**src/rtl/cnt_delta_pkg.sv**
```systemverilog
// cnt_delta_pkg
//   Shared types and helpers for the cnt_delta_drain block.
//   - cnt_delta_state_e : consumer FSM states (INIT, IDLE, BUSY)
//   - sat_add           : unsigned add that saturates at 2^bw-1
package cnt_delta_pkg;

  typedef enum logic [1:0] {
    INIT = 2'd0,
    IDLE = 2'd1,
    BUSY = 2'd2
  } cnt_delta_state_e;

  // Saturating add on bw-bit quantities carried in 32-bit containers.
  // The caller truncates the result back to bw bits.
  function automatic logic [31:0] sat_add(input logic [31:0] a,
                                          input logic [31:0] b,
                                          input int unsigned bw);
    logic [32:0] s;
    logic [32:0] max_v;
    s     = {1'b0, a} + {1'b0, b};
    max_v = (33'd1 << bw) - 33'd1;
    return (s > max_v) ? max_v[31:0] : s[31:0];
  endfunction

endpackage

```
**src/rtl/cnt_delta_win_timer.sv**
```systemverilog
// cnt_delta_win_timer
//   Free-running window counter 0..WIN-1 with a strobe on the last cycle.
//   The counter is held at 0 while en is low.
//   Ports:
//     clk, rst_n : clock, asynchronous active-low reset
//     en         : run enable (low holds the count at 0)
//     last       : high during the final cycle of each window
module cnt_delta_win_timer #(
  parameter int WIN = 1000
) (
  input  logic clk,
  input  logic rst_n,
  input  logic en,
  output logic last
);

  localparam int CW = (WIN > 1) ? $clog2(WIN) : 1;
  localparam logic [CW-1:0] LAST_V = CW'(WIN - 1);

  logic [CW-1:0] cnt;

  always_ff @(posedge clk or negedge rst_n) begin
    if (!rst_n) begin
      cnt <= '0;
    end else if (!en) begin
      cnt <= '0;
    end else if (cnt == LAST_V) begin
      cnt <= '0;
    end else begin
      cnt <= cnt + CW'(1);
    end
  end

  assign last = en && (cnt == LAST_V);

endmodule

```
**src/rtl/cnt_delta_drain.sv**
```systemverilog
// cnt_delta_drain
//   Receiving-domain consumer of a synchronized binary event count. Each cycle
//   the modular increment of cnt_in is added to a saturating backlog, which is
//   drained one event per valid/ready handshake.
//
//   Handshake: ev_valid is high whenever backlog > 0 and never drops while
//   events are pending; an event is consumed on every cycle where
//   ev_valid & ev_ready is high at the rising edge of clk.
//
//   Optional macro CNT_DELTA_RATE_EN adds a windowed event-rate measurement
//   (ports rate, rate_upd); without it those ports and their logic are absent.
//
//   Ports:
//     clk, rst_n : clock, asynchronous active-low reset
//     cnt_in     : synchronized event count, monotonic modulo 2^W
//     ev_valid   : one event pending
//     ev_ready   : consumer accepts an event
//     backlog    : registered pending-event count
//     ovf        : sticky overflow, events lost at saturation
//     clr_ovf    : synchronous clear of ovf (a same-cycle overflow wins)
//     rate       : events in last completed window (CNT_DELTA_RATE_EN)
//     rate_upd   : one-cycle strobe when rate updates (CNT_DELTA_RATE_EN)
//     state_dbg  : current FSM state
module cnt_delta_drain
  import cnt_delta_pkg::*;
#(
  parameter int W   = 8,
  parameter int BW  = 12,
  parameter int WIN = 1000
) (
  input  logic             clk,
  input  logic             rst_n,
  input  logic [W-1:0]     cnt_in,
  output logic             ev_valid,
  input  logic             ev_ready,
  output logic [BW-1:0]    backlog,
  output logic             ovf,
  input  logic             clr_ovf,
`ifdef CNT_DELTA_RATE_EN
  output logic [BW-1:0]    rate,
  output logic             rate_upd,
`endif
  output cnt_delta_state_e state_dbg
);

  if (W > BW || WIN < 2) begin : g_bad_params
    $error("cnt_delta_drain: need W <= BW and WIN >= 2");
  end

  localparam logic [BW:0] BL_MAX = {1'b0, {BW{1'b1}}};

  cnt_delta_state_e state;
  logic [W-1:0]     cnt_last;
  logic [W-1:0]     delta;
  logic             take;
  logic [BW:0]      sum;
  logic             sat;
  logic [BW-1:0]    backlog_nxt;

  // Subtraction modulo 2^W handles counter wrap (e.g. 250 -> 3 gives 9).
  // sum cannot underflow: take is only possible while backlog > 0.
  always_comb begin
    delta       = cnt_in - cnt_last;
    take        = ev_valid & ev_ready;
    sum         = {1'b0, backlog} + (BW+1)'(delta) - (BW+1)'(take);
    sat         = (sum > BL_MAX);
    backlog_nxt = sat ? BL_MAX[BW-1:0] : sum[BW-1:0];
  end

  always_ff @(posedge clk or negedge rst_n) begin
    if (!rst_n) begin
      state    <= INIT;
      cnt_last <= '0;
      backlog  <= '0;
      ovf      <= 1'b0;
    end else begin
      cnt_last <= cnt_in;
      if (state == INIT) begin
        // Adopt the upstream count as-is so a nonzero start is not a burst.
        state <= IDLE;
        if (clr_ovf) ovf <= 1'b0;
      end else begin
        backlog <= backlog_nxt;
        state   <= (backlog_nxt != '0) ? BUSY : IDLE;
        if (sat) begin
          ovf <= 1'b1;
        end else if (clr_ovf) begin
          ovf <= 1'b0;
        end
      end
    end
  end

  assign ev_valid  = (state == BUSY);
  assign state_dbg = state;

`ifdef CNT_DELTA_RATE_EN
  logic          timer_en;
  logic          win_last;
  logic [BW-1:0] acc;
  logic [BW-1:0] acc_plus;

  assign timer_en = (state != INIT);
  assign acc_plus = BW'(sat_add(32'(acc), 32'(delta), BW));

  cnt_delta_win_timer #(.WIN(WIN)) u_win_timer (
    .clk   (clk),
    .rst_n (rst_n),
    .en    (timer_en),
    .last  (win_last)
  );

  always_ff @(posedge clk or negedge rst_n) begin
    if (!rst_n) begin
      acc      <= '0;
      rate     <= '0;
      rate_upd <= 1'b0;
    end else begin
      rate_upd <= 1'b0;
      if (timer_en) begin
        if (win_last) begin
          rate     <= acc_plus;
          rate_upd <= 1'b1;
          acc      <= '0;
        end else begin
          acc <= acc_plus;
        end
      end
    end
  end
`endif

endmodule

```
**config.mk**
```make
export PLATFORM = asap7
export DESIGN_NAME = cnt_delta_drain
export DESIGN_NICKNAME = d
export VERILOG_FILES = /design/src/rtl/cnt_delta_pkg.sv /design/src/rtl/cnt_delta_win_timer.sv /design/src/rtl/cnt_delta_drain.sv
export SDC_FILE = /design/constraint.sdc
export NUM_CORES = 1
export LEC_CHECK = 0
export BUFFER_PORTS_ARGS = -buffer_cell BUFx4_ASAP7_75t_R
export CAP_MARGIN = 15
export CELL_PAD_IN_SITES_DETAIL_PLACEMENT = 0
export CELL_PAD_IN_SITES_GLOBAL_PLACEMENT = 2
export CORE_MARGIN = 1.2
export CORE_UTILIZATION = 37
export CORNER = BC
export DETAILED_ROUTE_END_ITERATION = 8
export PLACE_DENSITY_LB_ADDON = 0.1
export REMOVE_ABC_BUFFERS = 1
export SLEW_MARGIN = 10
export SYNTH_ARGS = -nofsm -noshare
export SYNTH_HDL_FRONTEND = slang
export SYNTH_SLANG_ARGS = --single-unit
```
**constraint.sdc**
```tcl
# times in ps, capacitances in fF
create_clock -name clk -period 430 [get_ports clk]
set_clock_uncertainty 15 [all_clocks]
set_input_delay 21.5 -clock clk [delete_from_list [all_inputs] [get_ports clk]]
set_output_delay 21.5 -clock clk [all_outputs]
set_load 2 [all_outputs]
```
==> summary.md, run 1 <==
| Metric | Value |
|---|---|
| Worst r2r dst | `state_dbg[0]` |
| Setup Crit Path Kind | `reg2reg` |
| WL M3 | `368 um` |
| Drt wl/cell | `1.82 um` |
| CTS Buffer Depth | `2` |
| I/O pin total | `28` |
| Fmax | `2.40 GHz` |
| R2r worst-path depth | `13` |
| Via Count | `2,617` |
| Number of global-route vias before repair | `2,545` |
| Total CTS buffers | `3` |
| Max Cap Viol | `0` |
| Post_cts resized | `0` |
| Crit. Startpoint | `cnt_last[1]` |
| IO buf count | `27` |
| Worst Tran Pin Value | `96.9 ps` |
| WHS Path Cells | `4` |
| Post-synth ARST share | `100%` |
| Antenna Cells | `0` |
| Sequential share of the synthesized area | `24.5%` |
| Final RePlAce weighted congestion | `0.553` |
| Reg2Reg Setup Slack | `14 ps` |
| Setup Buffers After CTS | `0` |
| Layout area overhead | `22.4%` |
| Cell with the most instances after synthesis | `DFFASRHQNx1` |
| Period utilization | `96.7%` |
| Remaining antenna violation count | `0` |
| CP Data Required Time | `444 ps` |
| Synthesized instance count | `255` |
| Clk root buf | `BUFx2` |
| RSZ-0062 raised after global routing | `no` |
| Post-Route WL | `732 um` |
| Crit path time final | `416 ps` |
| Hold endpoint | `cnt_last[7]` |
| First-pass DRT Iterations | `2` |
| Hold Path Class | `in2reg` |
| Leak | `25.7 nW` |
| Drt initial violations | `51` |
| Worst-path clk slew | `34 ps` |
| Dpl hpwl | `557 um` |
| Worst-Skew Late Latency | `39 ps` |
| Crit path capture type | `flop` |
| Worst VDD drop | `4.12 mV` |
| Share of cells above drive strength 1 | `48.5%` |
| Status | `complete, no violations` |
| Fin. Hold Viols | `0` |
| Synth cell types | `41` |
| Overflow after GRT | `0` |
| Util after Layout | `47.3%` |
| Core box area | `91.9 sq um` |
| Largest net degree at the start of global routing | `24` |
| P per Cell Area | `23,400 nW/um^2` |
| Synth Area per Inst | `0.139 sq um` |
| Commonest cells post-synth | `DFFASRHQNx1, INVx1, XNOR2x2` |
| Fin cells | `402` |
| # DRC | `0` |
| GRT Overall Usage | `6.15%` |
| Total negative slack | `0 ps` |
| Crit-path max FO | `5` |
| Setup Viol. Count Final | `0` |
| Die W | `12.2 um` |
| Area leader, netlist | `DFFASRHQNx1` |
| Top post-synthesis cells by area | `DFFASRHQNx1, XNOR2x2, XOR2x2` |
| Via density | `6.51` |
| Top FF cell, synth | `DFFASRHQNx1` |
| Fin nets | `348` |
| Worst R2R Start | `cnt_last[1]` |
| Die Area | `149 sq um` |
| M2 wire length | `313 um` |
| Die Y | `12.2 um` |
| Synth Register Bits | `23` |
| Initial Util | `38.7%` |
| Global-route wire length before repair | `1.21 mm` |
| CTS tree | `built` |
| CP Data Arrival Time | `430 ps` |
| Slew margin rel. | `69.7%` |
| # H-tree levels | `1` |
| CTS Hold Bufs | `29` |
| Min-delay src | `cnt_in[7]` |
| Row count | `35` |
| Final hold slack | `5.48 ps` |
| Yosys top cell area share | `24.5%` |
| Placed Instances | `368` |
| M4 Wirelength | `27 um` |
| Clock tree sinks | `23` |
| Slew Viols, Final | `0` |
| Yosys warns | `1` |
| CP Launch Type | `flop` |
| Cell Area, Synth | `35.5 sq um` |
==> per-layer routing <==
| layer | vias up | share of wire [%] | track usage (%) |
|---|---|---|---|
| M7 | - | 0 | 0 |
| M6 | 0 | 0 | 0 |
| M5 | 0 | 3.0 | 1.45 |
| M4 | 19 | 3.7 | 1.04 |
| M3 | 72 | 50 | 12.8 |
| M2 | 1489 | 43 | 14.4 |
| M1 | 1037 | - | - |
==> stage by stage <==
| stage | cell area [sq um] | total power [W] | setup WS, ps |
|---|---|---|---|
| after floorplan | 35.7 | 0.000839 | 5.90 |
| after CTS | 43.4 | 0.00103 | 14.4 |
| after global placement | 40.9 | 0.000967 | 23.6 |
| after detailed placement | 40.9 | 0.000964 | 17.1 |
| after global routing | 43.5 | 0.00106 | 0.253 |
| final | 43.5 | 0.00102 | 14.2 |
==> worst max path at each step <==
stage	endpoint	slack (ps)	cells past startpoint
detailed placement	state_dbg[0]	17	13
global route	state_dbg[0]	0.3	13
global placement	state_dbg[0]	24	13
floorplan	state_dbg[0]	6	13
CTS	state_dbg[0]	14	13
finish	state_dbg[0]	14	13
==> worst max-delay path, cell delays in order (launching register included) <==
cell and delay, ps:
DFFASRHQNx1 52, INVx1 14, FAx1 57, XOR2x2 35, FAx1 16, MAJx2 29
AO221x1 25, AND3x2 19, MAJx2 29, AO21x1 19, MAJx2 21, XOR2x2 26
AND5x2 30, AO21x2 16
==> registers in the layout, summed over array words and instances, names as in the netlist <==
register   flops
state_dbg      2
ovf            1
cnt_last       8
backlog       12
==> final cells by class <==
class                      instances  area (sq um)
inverter                          21         0.919
fill                             505          48.4
clock buffer                       4         0.452
tap                               70          2.04
tie                               23          1.01
sequential                        23          8.72
multi-input combinational        200          25.1
timing repair buffer              61          5.29
==> power by group <==
group	switching, W	total (W)	internal, W
sequential	0.0000510	0.000172	0.000121
combinational	0.000371	0.000791	0.000421
clock	0.0000295	0.0000550	0.0000255
total	0.000451	0.00102	0.000567
==> cells in the final DEF, fill, tap and decap left out, drive strengths merged, types with 7 or more instances in the layout <==
master     netlist  final
AND3            18     18
NOR2             8      8
TIEHI            1     23
BUF             10     65
XOR2            12     12
OR2              9      9
OA21             9      9
AOI21           12     12
AO21            12     12
MAJ              7      7
AND2            18     18
NAND2            8      8
AND4             9      9
DFFASRHQN       23     23
XNOR2           21     21
INV             21     21
==> cell families after synthesis <==
kind of cell | count (synthesis) | synth area share, %
adders and majority gates | 10 | 4.31
buffers and inverters | 31 | 4.84
DFF | 23 | 24.5
other | 1 | 0.123
and+or+nand+nor | 84 | 23.4
AOI/OAI and AO/OA | 73 | 27.8
xor gates and xnor gates | 33 | 15.0
No activity file was read; power rests on OpenSTA's default activity.
==> run 2: changes to the inputs <==
CORE_UTILIZATION = 44   (was 37)
clock period = 530 ps   (was 430 ps; I/O delays follow)
==> summary.md, run 2 (same netlist as run 1, synthesis figures left out) <==
| Metric | Value |
|---|---|
| Leak | `25.0 nW` |
| Post-Route WL | `694 um` |
| CP Data Required Time | `544 ps` |
| Remaining antenna violation count | `0` |
| CTS tree | `built` |
| Crit path capture type | `flop` |
| I/O pin total | `28` |
| Worst-path clk slew | `34 ps` |
| Layout area overhead | `19.2%` |
| Setup Crit Path Kind | `reg2reg` |
| Commonest non-fill, non-tap cell in the layout | `BUFx4` |
| Crit-path max FO | `11` |
| P per Cell Area | `19,400 nW/um^2` |
| Final RePlAce weighted congestion | `0.563` |
| WL M3 | `340 um` |
| Total negative slack | `0 ps` |
| Largest net degree at the start of global routing | `24` |
| Fmax | `2.25 GHz` |
| Antenna Cells | `0` |
| Number of global-route vias before repair | `2,388` |
| Worst-Skew Late Latency | `38 ps` |
| Die W | `11.4 um` |
| Crit path time final | `445 ps` |
| Worst Tran Pin Value | `79.8 ps` |
| Status | `complete, no violations` |
| Hold Path Class | `in2reg` |
| # H-tree levels | `1` |
| Min-delay src | `cnt_in[3]` |
| CP Launch Type | `flop` |
| M2 wire length | `298 um` |
| Core box area | `77.0 sq um` |
| Drt wl/cell | `1.81 um` |
| Multi-input gate area | `25.1 sq um` |
| Max FFs per register | `12` |
| Initial Util | `46.2%` |
| Max Cap Viol | `0` |
| Die Area | `130 sq um` |
| IO buf count | `27` |
| CTS Buffer Depth | `2` |
| Power consumption | `0.000822 W` |
| Most frequent cells in the layout | `BUFx4, BUFx2, DFFASRHQNx1, TIEHIx1, INVx1` |
| Row count | `32` |
| Setup Viol. Count Final | `0` |
| M4 Wirelength | `38 um` |
| Slew margin rel. | `75.1%` |
| Crit. Startpoint | `cnt_last[0]` |
| Share of cells above drive strength 1 | `46.6%` |
| Worst VDD drop | `3.63 mV` |
| Die Y | `11.4 um` |
| Total CTS buffers | `3` |
| Post-DP Area | `40.3 sq um` |
| FF+latch area | `8.72 sq um` |
| Overflow after GRT | `0` |
| Via Count | `2,565` |
| Placed Instances | `358` |
| CP Data Arrival Time | `458 ps` |
| Dpl hpwl | `534 um` |
| Drt initial violations | `31` |
| Clk root buf | `BUFx2` |
| RSZ-0062 raised after global routing | `no` |
| Filler cells | `414` |
| Post-Place Setup Slack | `86.5 ps` |
| Period utilization | `83.9%` |
| Via density | `6.68` |
| Top reg by flops | `backlog` |
| # DRC | `0` |
| First-pass DRT Iterations | `4` |
| Slew Viols, Final | `0` |
| Worst R2R Start | `cnt_last[0]` |
| Global-route wire length before repair | `1.14 mm` |
| Fin area | `42.4 sq um` |
| Fin nets | `336` |
| Fin. Hold Viols | `0` |
| Clock tree sinks | `23` |
| GRT Overall Usage | `6.88%` |
| Fin cells | `384` |
| Setup WS post-layout | `85.1 ps` |
[run 2: changes by cell type in the layout (fill, tap and decap cells not counted), sizes merged]
cell / delta
BUF: -12
[run 2: critical path, cell delays in order (launching register included)]
cell and delay [ps]:
DFFASRHQNx1 58, NOR2x1 15, FAx1 59, XOR2x2 38, FAx1 23, MAJx2 33, AO221x1 25, AND3x2 19
MAJx2 29, NAND3x1 15, AND3x2 34, AND4x1 27, AND5x2 28, AO21x2 16
[run 2: cell type report]
cell class | count | share of cell area, %
clock buffer | 4 | 1.07
inverter | 21 | 2.17
multi-input combinational | 200 | 59.1
sequential | 23 | 20.6
tap | 64 | 4.40
tie | 23 | 2.37
timing repair buffer | 49 | 10.3
[run 2: metrics by stage]
step,hold WS (ps),utilization [%]
after floorplan,-5.40,-
after global placement,18.7,52.4
after detailed placement,18.7,52.4
after CTS,0.0700,55.1
after global routing,0.0416,55.1
final,1.03,55.1
[run 2: timing repair]
item,4_1_cts,5_1_grt
endpoints found under the setup margin,0,0
setup buffers,0,0
resized for setup,0,0
hold endpoints to repair,32,0
hold buffers,22,0
[run 2: per-layer routing]
metal	GRT usage [%]	vias up	part of all wire, %
M7	0	-	0
M6	0	0	0
M5	1.38	0	2.3
M4	1.33	16	5.5
M3	14.1	100	49
M2	16.4	1435	43
M1	-	1014	-
[run 2: final timing paths]
kind | endpoint | slack, ps | cells after the start
setup / recovery | state_dbg[0] | 85 | 13
hold / removal | cnt_last[3] | 1 | 3
setup reg to reg | state_dbg[0] | 85 | 13
hold reg to reg | ovf | 24 | 1
max in group asynchronous | cnt_last[7] | 473 | 3
min in group asynchronous | ovf | 7 | 3
[run 2: power by group]
group,switching (W),total [W],leakage [nW],internal (W)
clock,0.0000226,0.0000433,0.359,0.0000206
combinational,0.000303,0.000639,21.9,0.000336
sequential,0.0000420,0.000140,2.72,0.0000982
==> run 3: changes to the inputs <==
CORE_UTILIZATION = 40   (was 44)
clock period = 430 ps   (was 530 ps; I/O delays follow)
==> summary.md, run 3 (same netlist as run 1, synthesis figures left out) <==
| Metric | Value |
|---|---|
| Status | `complete, no violations` |
| Antenna Cells | `0` |
| Die W | `11.8 um` |
| Most frequent cells in the layout | `BUFx2, BUFx4, DFFASRHQNx1, TIEHIx1, INVx1` |
| M4 Wirelength | `37 um` |
| Worst R2R Start | `cnt_last[1]` |
| Crit. Startpoint | `cnt_last[1]` |
| Initial Util | `41.4%` |
| Setup crit end | `state_dbg[0]` |
| Crit path time final | `416 ps` |
| WL M3 | `378 um` |
| Overflow after GRT | `0` |
| Total negative slack | `0 ps` |
| GRT Overall Usage | `6.56%` |
| Fin. Hold Viols | `0` |
| CTS Buffer Depth | `2` |
| Top reg by flops | `backlog` |
| Final hold slack | `2.57 ps` |
| CP Data Required Time | `443 ps` |
| Worst VDD drop | `4.57 mV` |
| Die Area | `140 sq um` |
| Filler cells | `481` |
| RSZ-0062 raised after global routing | `no` |
| Setup Buffers After CTS | `0` |
| Post_cts resized | `0` |
| IO buf count | `27` |
| GRT Max-Usage Layer | `M3` |
| CP Launch Type | `flop` |
| Drt wl/cell | `1.82 um` |
| Global-route wire length before repair | `1.19 mm` |
| Leak | `25.7 nW` |
| Layout area overhead | `22.0%` |
| Via Count | `2,634` |
| First-pass DRT Iterations | `3` |
| Row count | `34` |
| FF+latch area | `8.72 sq um` |
| Number of global-route vias before repair | `2,520` |
| P per Cell Area | `23,500 nW/um^2` |
| Clk root buf | `BUFx2` |
| M4 Use GR | `1.27%` |
| Worst-path clk slew | `34 ps` |
| Setup Viol. Count Final | `0` |
| Period utilization | `96.8%` |
| # H-tree levels | `1` |
| CTS tree | `built` |
| Dpl hpwl | `550 um` |
| Largest net degree at the start of global routing | `24` |
| M3 Usage GRT | `14.4%` |
| Crit-path max FO | `5` |
| Via density | `6.60` |
| Core box area | `85.8 sq um` |
| CP Data Arrival Time | `430 ps` |
| M2 wire length | `290 um` |
| Commonest non-fill, non-tap cell in the layout | `BUFx2` |
| Post-Route WL | `726 um` |
| Multi-input gate area | `25.1 sq um` |
| Worst r2r dst | `state_dbg[0]` |
| Worst-Skew Late Latency | `38 ps` |
| Die Y | `11.8 um` |
| Drt initial violations | `23` |
| Final RePlAce weighted congestion | `0.550` |
| Setup Crit Path Kind | `reg2reg` |
| Fmax | `2.40 GHz` |
| Clock tree sinks | `23` |
| # DRC | `0` |
| I/O pin total | `28` |
| Worst Tran Pin Value | `82.5 ps` |
| Slew Viols, Final | `0` |
| Slew margin rel. | `74.2%` |
| Util after Layout | `50.6%` |
| Crit path capture type | `flop` |
| R2r worst-path depth | `13` |
| Hold Path Class | `in2async` |
| Max Cap Viol | `0` |
| Share of cells above drive strength 1 | `48.3%` |
| Reg2Reg Setup Slack | `14 ps` |
| Grt M2 use | `14.4%` |
| CTS Hold Bufs | `29` |
| Total CTS buffers | `3` |
| Fin nets | `347` |
| Remaining antenna violation count | `0` |
| Max FFs per register | `12` |
-- run 3: changes by cell type in the layout (fill, tap and decap cells not counted), sizes merged --
cell	before	now
BUF	53	64
-- run 3: routing by layer --
metal,part of all wire (%),vias to the layer above
M2,40,1475
M1,-,1036
M4,5.1,20
M7,0,-
M6,0,0
M3,52,103
M5,2.8,0
-- run 3: worst min-delay path by stage --
stage / startpoint / to / slack [ps] / cells past startpoint
floorplan: rst_n / backlog[0] / -10 / 0
global placement: cnt_in[7] / cnt_last[7] / 14 / 1
detailed placement: cnt_in[7] / cnt_last[7] / 14 / 1
CTS: rst_n / ovf / 1 / 3
global route: rst_n / backlog[0] / 2 / 3
finish: rst_n / backlog[0] / 3 / 3
-- run 3: stage by stage --
stage          area [sq um]  std cells  setup WS, ps  total power (W)
2_1_floorplan          35.7        267          5.90         0.000839
3_3_place_gp           40.8        366          23.9         0.000965
3_5_place_dp           40.8        366          17.3         0.000962
4_1_cts                43.4        399          14.3          0.00102
5_1_grt                43.4        399          1.04          0.00106
6_report               43.4        399          13.8          0.00102
-- run 3: worst max-delay path: stages (launching register included) --
cell and delay [ps]:
DFFASRHQNx1 52, INVx1 14, FAx1 57, XOR2x2 35
FAx1 16, MAJx2 29, AO221x1 25, AND3x2 19
MAJx2 29, AO21x1 19, MAJx2 22, XOR2x2 27
AND5x2 30, AO21x2 16
-- run 3: power by group --
part / internal (W) / leakage (nW) / total, W / switching, W
sequential: 0.000121 / 2.72 / 0.000172 / 0.0000511
combinational: 0.000420 / 22.6 / 0.000793 / 0.000372
clock: 0.0000255 / 0.359 / 0.0000539 / 0.0000285
total: 0.000567 / 25.7 / 0.00102 / 0.000452
-- run 3: area by class of cell --
cell class / instances / share of cell area, %
Multi-Input combinational cell: 200 / 57.8
Sequential cell: 23 / 20.1
Timing Repair Buffer: 60 / 12.0
Tap cell: 68 / 4.57
Tie cell: 23 / 2.32
Inverter: 21 / 2.12
Clock buffer: 4 / 1.04
